**src/rtl/cpu_test_sequencer.sv**
```systemverilog
// Program-load / run / result-dump sequencer for the single-clock MIPS core.
// Loads imem from a stream, runs the CPU under a watchdog, dumps a dmem window.
module cpu_test_sequencer #(
    parameter int DATA_W      = 32,
    parameter int IADDR_W     = 8,
    parameter int DADDR_W     = 8,
    parameter int CNT_W       = 8,
    parameter int CYC_W       = 32,
    parameter int TIMEOUT_CYC = 4096
) (
    input  logic               clk,
    input  logic               rst,
    input  logic               start,
    input  logic               load_valid,
    output logic               load_ready,
    input  logic [DATA_W-1:0]  load_data,
    input  logic               load_last,
    output logic               imem_we,
    output logic [IADDR_W-1:0] imem_addr,
    output logic [DATA_W-1:0]  imem_wdata,
    output logic               cpu_pcclr,
    input  logic               cpu_fin,
    output logic               dmem_sel,
    output logic [DADDR_W-1:0] dmem_addr,
    input  logic [DATA_W-1:0]  dmem_rdata,
    input  logic [DADDR_W-1:0] dump_base,
    input  logic [CNT_W-1:0]   dump_count,
    output logic               out_valid,
    input  logic               out_ready,
    output logic [DATA_W-1:0]  out_data,
    output logic [DADDR_W-1:0] out_addr,
    output logic               out_last,
    output logic               busy,
    output logic               done,
    output logic               timeout,
    output logic [CYC_W-1:0]   cycles
);

    typedef enum logic [2:0] {
        S_IDLE,
        S_LOAD,
        S_RUN,
        S_DUMP,
        S_DONE
    } state_e;

    localparam bit TO_EN = (TIMEOUT_CYC != 0);
    localparam logic [CYC_W-1:0] TO_LIM =
        TO_EN ? CYC_W'(TIMEOUT_CYC - 1) : '0;

    state_e             state_q, state_d;
    logic [IADDR_W-1:0] iaddr_q, iaddr_d;
    logic [DADDR_W-1:0] base_q, base_d;
    logic [CNT_W-1:0]   count_q, count_d;
    logic [CNT_W-1:0]   idx_q, idx_d;
    logic [CYC_W-1:0]   cycles_q, cycles_d;
    logic               timeout_q, timeout_d;

    logic [DADDR_W-1:0] cur_addr;
    logic               is_last;

    assign cur_addr = base_q + DADDR_W'(idx_q);
    assign is_last  = (idx_q == count_q - CNT_W'(1));
    assign cycles   = cycles_q;
    assign timeout  = timeout_q;

    always_comb begin
        state_d    = state_q;
        iaddr_d    = iaddr_q;
        base_d     = base_q;
        count_d    = count_q;
        idx_d      = idx_q;
        cycles_d   = cycles_q;
        timeout_d  = timeout_q;
        load_ready = 1'b0;
        imem_we    = 1'b0;
        imem_addr  = '0;
        imem_wdata = '0;
        cpu_pcclr  = 1'b0;
        dmem_sel   = 1'b0;
        dmem_addr  = '0;
        out_valid  = 1'b0;
        out_data   = '0;
        out_addr   = '0;
        out_last   = 1'b0;
        busy       = 1'b0;
        done       = 1'b0;

        unique case (state_q)
            S_IDLE, S_DONE: begin
                done = (state_q == S_DONE);
                if (start) begin
                    base_d    = dump_base;
                    count_d   = dump_count;
                    idx_d     = '0;
                    iaddr_d   = '0;
                    cycles_d  = '0;
                    timeout_d = 1'b0;
                    state_d   = S_LOAD;
                end
            end
            S_LOAD: begin
                busy       = 1'b1;
                load_ready = 1'b1;
                imem_addr  = iaddr_q;
                if (load_valid) begin
                    imem_we    = 1'b1;
                    imem_wdata = load_data;
                    iaddr_d    = iaddr_q + IADDR_W'(1);
                    if (load_last) state_d = S_RUN;
                end
            end
            S_RUN: begin
                busy      = 1'b1;
                cpu_pcclr = 1'b1;
                // The exit cycle is not counted, so cycles holds the full RUN cycles before it.
                if (cpu_fin) begin
                    state_d = S_DUMP;
                end else if (TO_EN && cycles_q == TO_LIM) begin
                    timeout_d = 1'b1;
                    state_d   = S_DUMP;
                end else if (cycles_q != '1) begin
                    cycles_d = cycles_q + CYC_W'(1);
                end
            end
            S_DUMP: begin
                busy     = 1'b1;
                dmem_sel = 1'b1;
                if (count_q == '0) begin
                    state_d = S_DONE;
                end else begin
                    dmem_addr = cur_addr;
                    out_addr  = cur_addr;
                    out_data  = dmem_rdata;
                    out_valid = 1'b1;
                    out_last  = is_last;
                    if (out_ready) begin
                        idx_d = idx_q + CNT_W'(1);
                        if (is_last) state_d = S_DONE;
                    end
                end
            end
            default: state_d = S_IDLE;
        endcase
    end

    always_ff @(posedge clk or posedge rst) begin
        if (rst) begin
            state_q   <= S_IDLE;
            iaddr_q   <= '0;
            base_q    <= '0;
            count_q   <= '0;
            idx_q     <= '0;
            cycles_q  <= '0;
            timeout_q <= 1'b0;
        end else begin
            state_q   <= state_d;
            iaddr_q   <= iaddr_d;
            base_q    <= base_d;
            count_q   <= count_d;
            idx_q     <= idx_d;
            cycles_q  <= cycles_d;
            timeout_q <= timeout_d;
        end
    end

endmodule

```
**config.mk**
```make
export PLATFORM = ihp-sg13g2
export DESIGN_NAME = cpu_test_sequencer
export DESIGN_NICKNAME = d
export VERILOG_FILES = /design/src/rtl/cpu_test_sequencer.sv
export SDC_FILE = /design/constraint.sdc
export NUM_CORES = 1
export LEC_CHECK = 0
export ABC_CLOCK_PERIOD_IN_PS = 2150
export BUFFER_PORTS_ARGS = -buffer_cell sg13g2_buf_2
export CAP_MARGIN = 40
export CORE_MARGIN = 25
export CORE_UTILIZATION = 51
export CTS_BUF_LIST = sg13g2_buf_8
export CTS_CLUSTER_DIAMETER = 120
export DETAILED_ROUTE_END_ITERATION = 10
export PLACE_DENSITY = 0.83
export SYNTH_ARGS = -nofsm -noshare
export SYNTH_HDL_FRONTEND = slang
export SYNTH_SLANG_ARGS = --single-unit
```
**constraint.sdc**
```tcl
create_clock -name clk -period 2.15 [get_ports clk]
set_input_delay 0.215 -clock clk [delete_from_list [all_inputs] [get_ports clk]]
set_output_delay 0.215 -clock clk [all_outputs]
set_load 0.1 [all_outputs]
```
==> results of run 1 <==
[power groups by stage]
stage / clock network [mW] / logic (mW) / registers [mW]
after floorplan: 0 / 2.73 / 2.35
after global placement: 0 / 3.34 / 2.30
after detailed placement: 0 / 3.40 / 2.32
after CTS: 0.981 / 3.41 / 2.30
after global routing: 1.04 / 3.61 / 2.34
final: 0.966 / 3.41 / 2.31
[state kept, by name, indices dropped and copies added (netlist names)]
| name | count |
|---|---|
| cycles | 32 |
| base_q | 8 |
| count_q | 8 |
| iaddr_q | 8 |
| idx_q | 8 |
| state_q | 3 |
| timeout | 1 |
[cells in the mapped netlist, drive strengths merged]
cell type and count:
a21oi 17, nor3 22, buf 53, or4 3, nor4 14, nand2 49
o21ai 56, and4 9, and3 3, inv 21, nor2b 8, a21o 28
and2 86, dfrbpq 68, mux2 15, xnor2 19, or2 5, a221oi 3
xor2 12, nand3 17, nand2b 2, nand4 12, nor2 44, or3 3
a22oi 3
[stage by stage]
stage | instances | hold WS [ps]
detailed placement | 782 | 295
floorplan | 572 | 289
finish | 813 | 149
global route | 813 | 141
CTS | 811 | 138
global placement | 782 | 291
[tightest hold or removal path: stages]
cell     delay, ps
buf_2           60
nand2_1         30
o21ai_1         40
[area by class of cell]
| type | instances | share of cell area [%] |
|---|---|---|
| Clock inverter | 12 | 0.614 |
| Timing Repair Buffer | 265 | 22.0 |
| Clock buffer | 17 | 3.77 |
| Multi-Input combinational cell | 430 | 41.2 |
| Sequential cell | 68 | 31.3 |
| Inverter | 21 | 1.09 |
[worst min path at each step]
stage | start | to | slack, ps | depth (start not counted)
2_1_floorplan | count_q[6] | count_q[6] | 290 | 2
3_3_place_gp | timeout | timeout | 290 | 2
3_5_place_dp | timeout | timeout | 290 | 2
4_1_cts | dump_count[6] | count_q[6] | 140 | 3
5_1_grt | dump_base[2] | base_q[2] | 140 | 3
6_report | dump_count[6] | count_q[6] | 150 | 3
[layer usage]
| layer | wire length, um | GRT usage [%] |
|---|---|---|
| Metal5 | 27 | 0 |
| Metal4 | 799 | 0.158 |
| Metal3 | 8200 | 12.4 |
| Metal2 | 14200 | 27.2 |
[kinds of logic (layout without fill, tap and decap cells)]
kind of cell	Yosys count	after routing	synth area share (%)
AND/OR/NAND/NOR	277	277	29.9
AO/OA/AOI/OAI	107	107	13.3
buffers and inverters	74	315	8.57
flip-flops	68	68	39.6
XOR/XNOR	31	31	5.35
multiplexers	15	15	3.24
[what timing repair did]
action / in CTS / in global routing
resized for setup: 0 / 3
hold buffers: 0 / 0
endpoints found under the setup margin: 0 / 24
hold endpoints to repair: 0 / 0
setup buffers: 0 / 2
==> results.cfg, run 1 <==
[final_layout]
stdcell_area_sq_mm = 0.0106
fin_nets = 890
fill_cells = 810
most-common-layout-cells = buf_2, and2_1, dfrbpq_1, o21ai_1, nand2_1
fin_util_pct = 66.8
n_antenna_cell = 0
final_common_cell = buf_2
area_growth_syn_to_layout_pct = 26.6
drive_above_1_share_pct = 31.6
multiInputGateArea_sq_mm = 0.00439
regArea_sq_mm = 0.00333

[synthesis]
ys_ff_latch = 68
avgSynthCellArea_sq_um = 14.7
synth_area_leaders = dfrbpq_1, and2_1, o21ai_1, nand2_1, a21o_1
yosysSeqAreaShare_pct = 39.6
synth_nets = 659
synthDistinctLibCells = 33
syn_area_sq_mm = 0.00840
synth_top_cell_by_area = dfrbpq_1
yosysWarnings = 1
syn_inst = 572
synth_top_area_share_pct = 39.6

[critical_path]
r2r_end = cycles[5]
crit_chain = a21o_1 > a221oi_1 > nor3_1 > nor4_2 > buf_1 > nor2_1 > or4_1 > o21ai_1 > buf_4
cp.required_ps = 1930
critPathLaunchType = flip-flop
r2r-start = cycles[2]
crit_start = idx_q[0]
worstSetupEndpoint = dmem_addr[6]
cpPeakStageDelay_ps = 250
regToRegSetupSlack_ps = 240
crit_family = simple AND/OR/NAND/NOR gates
crit_fanout = 6
timing.critical_path.buf_inv = 2
worst_r2r_path_depth = 8
criticalPathCategory = flip-flop to output port
arrival_ps = 1880
end_kind = output port
crit_slowest_cell = a221oi_1
cp_num_cells = 9

[sta]
final.min_clock_period_ps = 2090
setup_viol = 0
max_slew_margin_pct = 88.7
fin_ws_ps = 59.0
rsz0062_at_grt = true
finalHoldViolations = 0
finalCritPeriodShare_pct = 97.3
finalClockSkew_ps = 5.20
worst_slew_pin_slew_ps = 282
final-max-slew-violation-count = 0
finalSetupTns_ps = 0
fanout_violations = 1
fmax_mhz = 478

[power_and_ir_drop]
seqPwrFrac_pct = 34.5
netSwitchingPower_mw = 3.12
pwr_density_cell_mw_per_mm2 = 628
power.share.combinational_pct = 51.0
power_mw = 6.68
intPower_mw = 3.57
switching_share_pct = 46.7
p_clk_share_pct = 14.5
vdd_drop_max_v = 0.00838
leakagePower_nw = 400

[detailed_routing]
drc = 0
vias = 4804
drtIter0Drc = 254
viasPerCell = 5.91
ant_nets = 0
routed_wl_mm = 23.2
post_drt_wl_per_cell_um = 28.6
firstDrtPassIters = 4

[status]
violations = fanout limit
outcome = complete, but fails checks

[floorplan]
design.portCount = 216
rows = 33
initial_core_util_pct = 52.8
coreArea_sq_mm = 0.0159
tapcell.inserted = 0
die_area_sq_mm = 0.0318
fp.dieW_um = 178
die_y_um = 178

[place]
io_buffers = 215
dpl_cell_area_sq_mm = 0.0101
dp.final_hpwl_mm = 19.4
gp_congestion = 0.557
dp_slack_ps = 270

[hold_path]
hp-class = input port to flip-flop

[clocking]
cts_tree = built
cts.sinks = 68
cts_buffer_depth = 2
cts_buffers = 17
clock_latency_ps = 230
htree_levels = 4
root_buffer = buf_8
clk_pin_slew_ps = 30

[global_route]
grt_max_degree = 17
antenna_found_initial = 0
first_global_vias = 4633
track_usage_pct = 9.50
overflow = 0
grt_pass1_wl_mm = 33.5

[flow_run]
timing.max_cap.violations = 0
Note: power is estimated with default switching activity, not from simulation.
==> inputs of run 2 (changes only) <==
- RECOVER_POWER: unset -> 25
==> results.cfg, run 2 (synthesis gave the netlist of run 1 again) <==
[status]
outcome = complete, but fails checks
violations = fanout limit

[detailed_routing]
post_drt_wl_per_cell_um = 28.6
vias = 4816
drc = 0
routed_wl_mm = 23.2
drtIter0Drc = 243
viasPerCell = 5.92
firstDrtPassIters = 4
ant_nets = 0

[final_layout]
instances_no_fill = 813
n_antenna_cell = 0
stdcell_area_sq_mm = 0.0106
fin_nets = 890
largest_reg_flops = 32
final_common_cell = buf_2
drive_above_1_share_pct = 30.9
most-common-layout-cells = buf_2, and2_1, dfrbpq_1, o21ai_1, buf_1
area_growth_syn_to_layout_pct = 26.4
fin_util_pct = 66.7

[sta]
finalHoldViolations = 0
fanout_violations = 1
max_slew_margin_pct = 81.7
fin_ws_ps = 54.0
rsz0062_at_grt = true
worst_slew_pin_slew_ps = 460
setup_viol = 0
final-max-slew-violation-count = 0
finalCritPeriodShare_pct = 97.5
fmax_mhz = 477
finalClockSkew_ps = 5.23
final.min_clock_period_ps = 2100

[global_route]
track_usage_pct = 9.50
overflow = 0
grt_pass1_wl_mm = 33.5
antenna_found_initial = 0
first_global_vias = 4633
grt_max_degree = 17

[critical_path]
critPathLaunchType = flip-flop
criticalPathCategory = flip-flop to output port
end_kind = output port
cp.required_ps = 1930
arrival_ps = 1880
crit_fanout = 6

[floorplan]
design.portCount = 216
die_area_sq_mm = 0.0318
fp.dieW_um = 178
tapcell.inserted = 0
rows = 33
coreArea_sq_mm = 0.0159
initial_core_util_pct = 52.8
die_y_um = 178

[power_and_ir_drop]
power_mw = 6.68
leakagePower_nw = 400
vdd_drop_max_v = 0.00838
pwr_density_cell_mw_per_mm2 = 629

[place]
dpl_cell_area_sq_mm = 0.0101
dp_slack_ps = 270
gp_congestion = 0.557
io_buffers = 215
dp.final_hpwl_mm = 19.4
dp_cells = 782

[clocking]
clock_latency_ps = 230
cts_buffers = 17
clk_pin_slew_ps = 30
cts.sinks = 68
htree_levels = 4
cts.hold.buffers_added = 0
root_buffer = buf_8
cts_tree = built
cts_buffer_depth = 2

[flow_run]
timing.max_cap.violations = 0

[hold_path]
hp-class = input port to flip-flop
-- run 2: worst paths after layout --
kind,from,to,slack [ps],cells past startpoint
worst min register to register,timeout,timeout,300,2
worst max-delay path,idx_q[0],dmem_addr[6],50,9
worst min-delay path,dump_count[6],count_q[6],150,3
worst max register to register,cycles[1],cycles[5],240,8
min in group asynchronous,rst,cycles[16],350,2
max in group asynchronous,rst,base_q[3],1150,5
-- run 2: power breakdown --
group          switching [mW]  internal [mW]
clock                   0.378          0.591
combinational            2.54          0.873
sequential              0.208           2.10
total                    3.12           3.56
-- run 2: final cells by class --
cell class	count	area [sq um]
clock buffer	17	401
timing repair buffer	265	2330
clock inverter	12	65.3
multi-input combinational	430	4390
sequential	68	3330
inverter	21	116
fill	812	5300
-- run 2: routing by layer --
layer / GRT usage (%) / vias to the layer above / routed length, um
Metal1: - / 2463 / -
Metal2: 27.2 / 2200 / 14200
Metal3: 12.4 / 151 / 8220
Metal4: 0.158 / 2 / 797
Metal5: 0 / - / 28
-- run 2: repair_timing --
action                                  in CTS  in global routing
hold endpoints to repair                     0                  0
setup buffers                                0                  2
gates resized for setup                      0                  3
endpoints found under the setup margin       0                 24
-- run 2: through the flow --
stage	hold WS, ps	TNS [ps]
2_1_floorplan	289	-77.6
3_3_place_gp	291	0
3_5_place_dp	295	0
4_1_cts	138	0
5_1_grt	141	-115
6_report	148	0
-- run 2: worst max-delay path: stages, from the launching register on --
cell and delay, ps:
dfrbpq_1 230, a21o_1 150, a221oi_1 250, nor3_1 120, nor4_2 220, buf_1 130, nor2_1 50, or4_1 190
o21ai_1 80, buf_4 230
==> inputs of run 3 (changes only) <==
- ABC_CLOCK_PERIOD_IN_PS: 2150 -> 1800
- CORE_UTILIZATION: 51 -> 46
- CTS_BUF_LIST: sg13g2_buf_8 -> unset
- PLACE_DENSITY: 0.83 -> 0.79
- clock period: 2.15 -> 1.8 ns (I/O delays scaled with it)
==> results.cfg, run 3 (synthesis gave the netlist of run 1 again) <==
[status]
outcome = complete, but fails checks
violations = fanout limit, setup timing

[global_route]
grt_max_degree = 17
use_metal2_pct = 28.2
grt_pass1_wl_mm = 39.3
busiest_layer = Metal2
overflow = 0
track_usage_pct = 10.4
gr-usage-metal3_pct = 14.9
antenna_found_initial = 0
metal4_usage_pct = 0.132
first_global_vias = 5042

[detailed_routing]
viasPerCell = 6.13
firstDrtPassIters = 5
vias = 5338
post_drt_wl_per_cell_um = 31.8
drc = 0
drtIter0Drc = 463
ant_nets = 0
routed_wl_mm = 27.7

[sta]
finalHoldViolations = 0
fmax_mhz = 488
final.min_clock_period_ps = 2050
final-max-slew-violation-count = 0
setup_viol = 9
finalSetupTns_ps = -1280
rsz0062_at_grt = true
fin_ws_ps = -249
fanout_violations = 1
finalCritPeriodShare_pct = 114
max_slew_margin_pct = 86.4
worst_slew_pin_slew_ps = 340
finalClockSkew_ps = 5.22

[critical_path]
crit_slowest_cell = nor4_2
path_common_cell = buf_1
end_kind = output port
crit_family = simple AND/OR/NAND/NOR gates
crit_start = idx_q[0]
crit_fanout = 4
timing.critical_path.buf_inv = 4
criticalPathCategory = flip-flop to output port
arrival_ps = 1870
cpPeakStageDelay_ps = 220
r2r-start = cycles[17]
crit_chain = buf_1 > and3_1 > a221oi_1 > buf_2 > nor3_2 > nor4_2 > buf_1 > nor2_1 > or4_1 > o21ai_1 > buf_8
cp.required_ps = 1620
critPathLaunchType = flip-flop

[power_and_ir_drop]
switching_share_pct = 44.0
leakagePower_nw = 449
pwr_density_cell_mw_per_mm2 = 726
intPower_mw = 5.29
p_clk_share_pct = 12.2
power.share.combinational_pct = 58.7
netSwitchingPower_mw = 4.16
seqPwrFrac_pct = 29.1
vdd_drop_max_v = 0.0116

[floorplan]
fp.dieW_um = 185
tapcell.inserted = 0
initial_core_util_pct = 47.3
die_area_sq_mm = 0.0343
coreArea_sq_mm = 0.0178
die_y_um = 185
design.portCount = 216
rows = 35

[final_layout]
regArea_sq_mm = 0.00335
stdcell_area_sq_mm = 0.0130
fill_cells = 755
n_antenna_cell = 0
largest_reg_flops = 32
fin_nets = 948
most-common-layout-cells = buf_2, buf_1, and2_1, dfrbpq_1, o21ai_1
multiInputGateArea_sq_mm = 0.00453
final_common_cell = buf_2
area_growth_syn_to_layout_pct = 54.8
drive_above_1_share_pct = 37.1

[clocking]
cts.sinks = 68
htree_levels = 4
cts_buffer_depth = 2
clk_pin_slew_ps = 30
cts_buffers = 17
root_buffer = buf_4
cts_tree = built
clock_latency_ps = 330

[place]
dpl_cell_area_sq_mm = 0.0118
io_buffers = 215
dp.final_hpwl_mm = 21.0
gp_congestion = 0.636

[hold_path]
hp-start = dump_count[6]
hp-class = input port to flip-flop

[flow_run]
timing.max_cap.violations = 0
## run 3: metal layers
layer   routed length, um  vias to the layer above
Metal4               1300                        0
Metal1                  -                     2578
Metal5                  0                        -
Metal2              15300                     2502
Metal3              11100                      258
## run 3: timing repair
action	4_1_cts	5_1_grt
cloned	0	0
hold buffers	1	0
setup endpoints to repair	59	93
gates resized for setup	60	36
hold endpoints to repair	1	0
setup buffers	31	20
pin swaps	18	14
## run 3: cell type report
class | instances | area share (%)
Clock buffer | 17 | 3.01
Clock inverter | 12 | 0.502
Inverter | 21 | 0.920
Multi-Input combinational cell | 430 | 34.8
Sequential cell | 68 | 25.7
Timing Repair Buffer | 323 | 35.1
## run 3: power groups by stage
stage / combinational, mW / clock (mW) / sequential, mW
floorplan: 3.35 / 0 / 2.81
global placement: 4.87 / 0 / 2.73
detailed placement: 4.96 / 0 / 2.76
CTS: 5.26 / 1.15 / 2.74
global route: 5.80 / 1.23 / 2.78
finish: 5.55 / 1.15 / 2.75
## run 3: metrics by stage
step | hold WS [ps] | util [%] | setup WS [ps] | power [mW] | cells
after floorplan | 276 | - | -259 | 6.15 | 572
after global placement | 294 | 66.3 | 65.4 | 7.60 | 800
after detailed placement | 297 | 66.3 | 4.73 | 7.71 | 800
after CTS | 0.104 | 71.6 | -150 | 9.15 | 858
after global routing | 6.44 | 73.2 | -386 | 9.80 | 871
final | 29.1 | 73.2 | -249 | 9.45 | 871
## run 3: worst paths after layout
check | to | slack [ps] | cells after the start
worst max-delay path | out_addr[6] | -250 | 11
worst min-delay path | count_q[6] | 30 | 3
worst max register to register | cycles[12] | 120 | 9
worst min register to register | timeout | 310 | 2
max in group asynchronous | base_q[4] | 1040 | 4
min in group asynchronous | cycles[12] | 210 | 2
## run 3: worst reg2reg max path, stage by stage (launching register included)
cell and delay [ps]:
dfrbpq_1 240, nand4_1 190, nor4_2 200, nand4_1 200
nor4_2 260, nor2_2 80, buf_1 100, buf_2 150
a21oi_2 100, o21ai_1 60
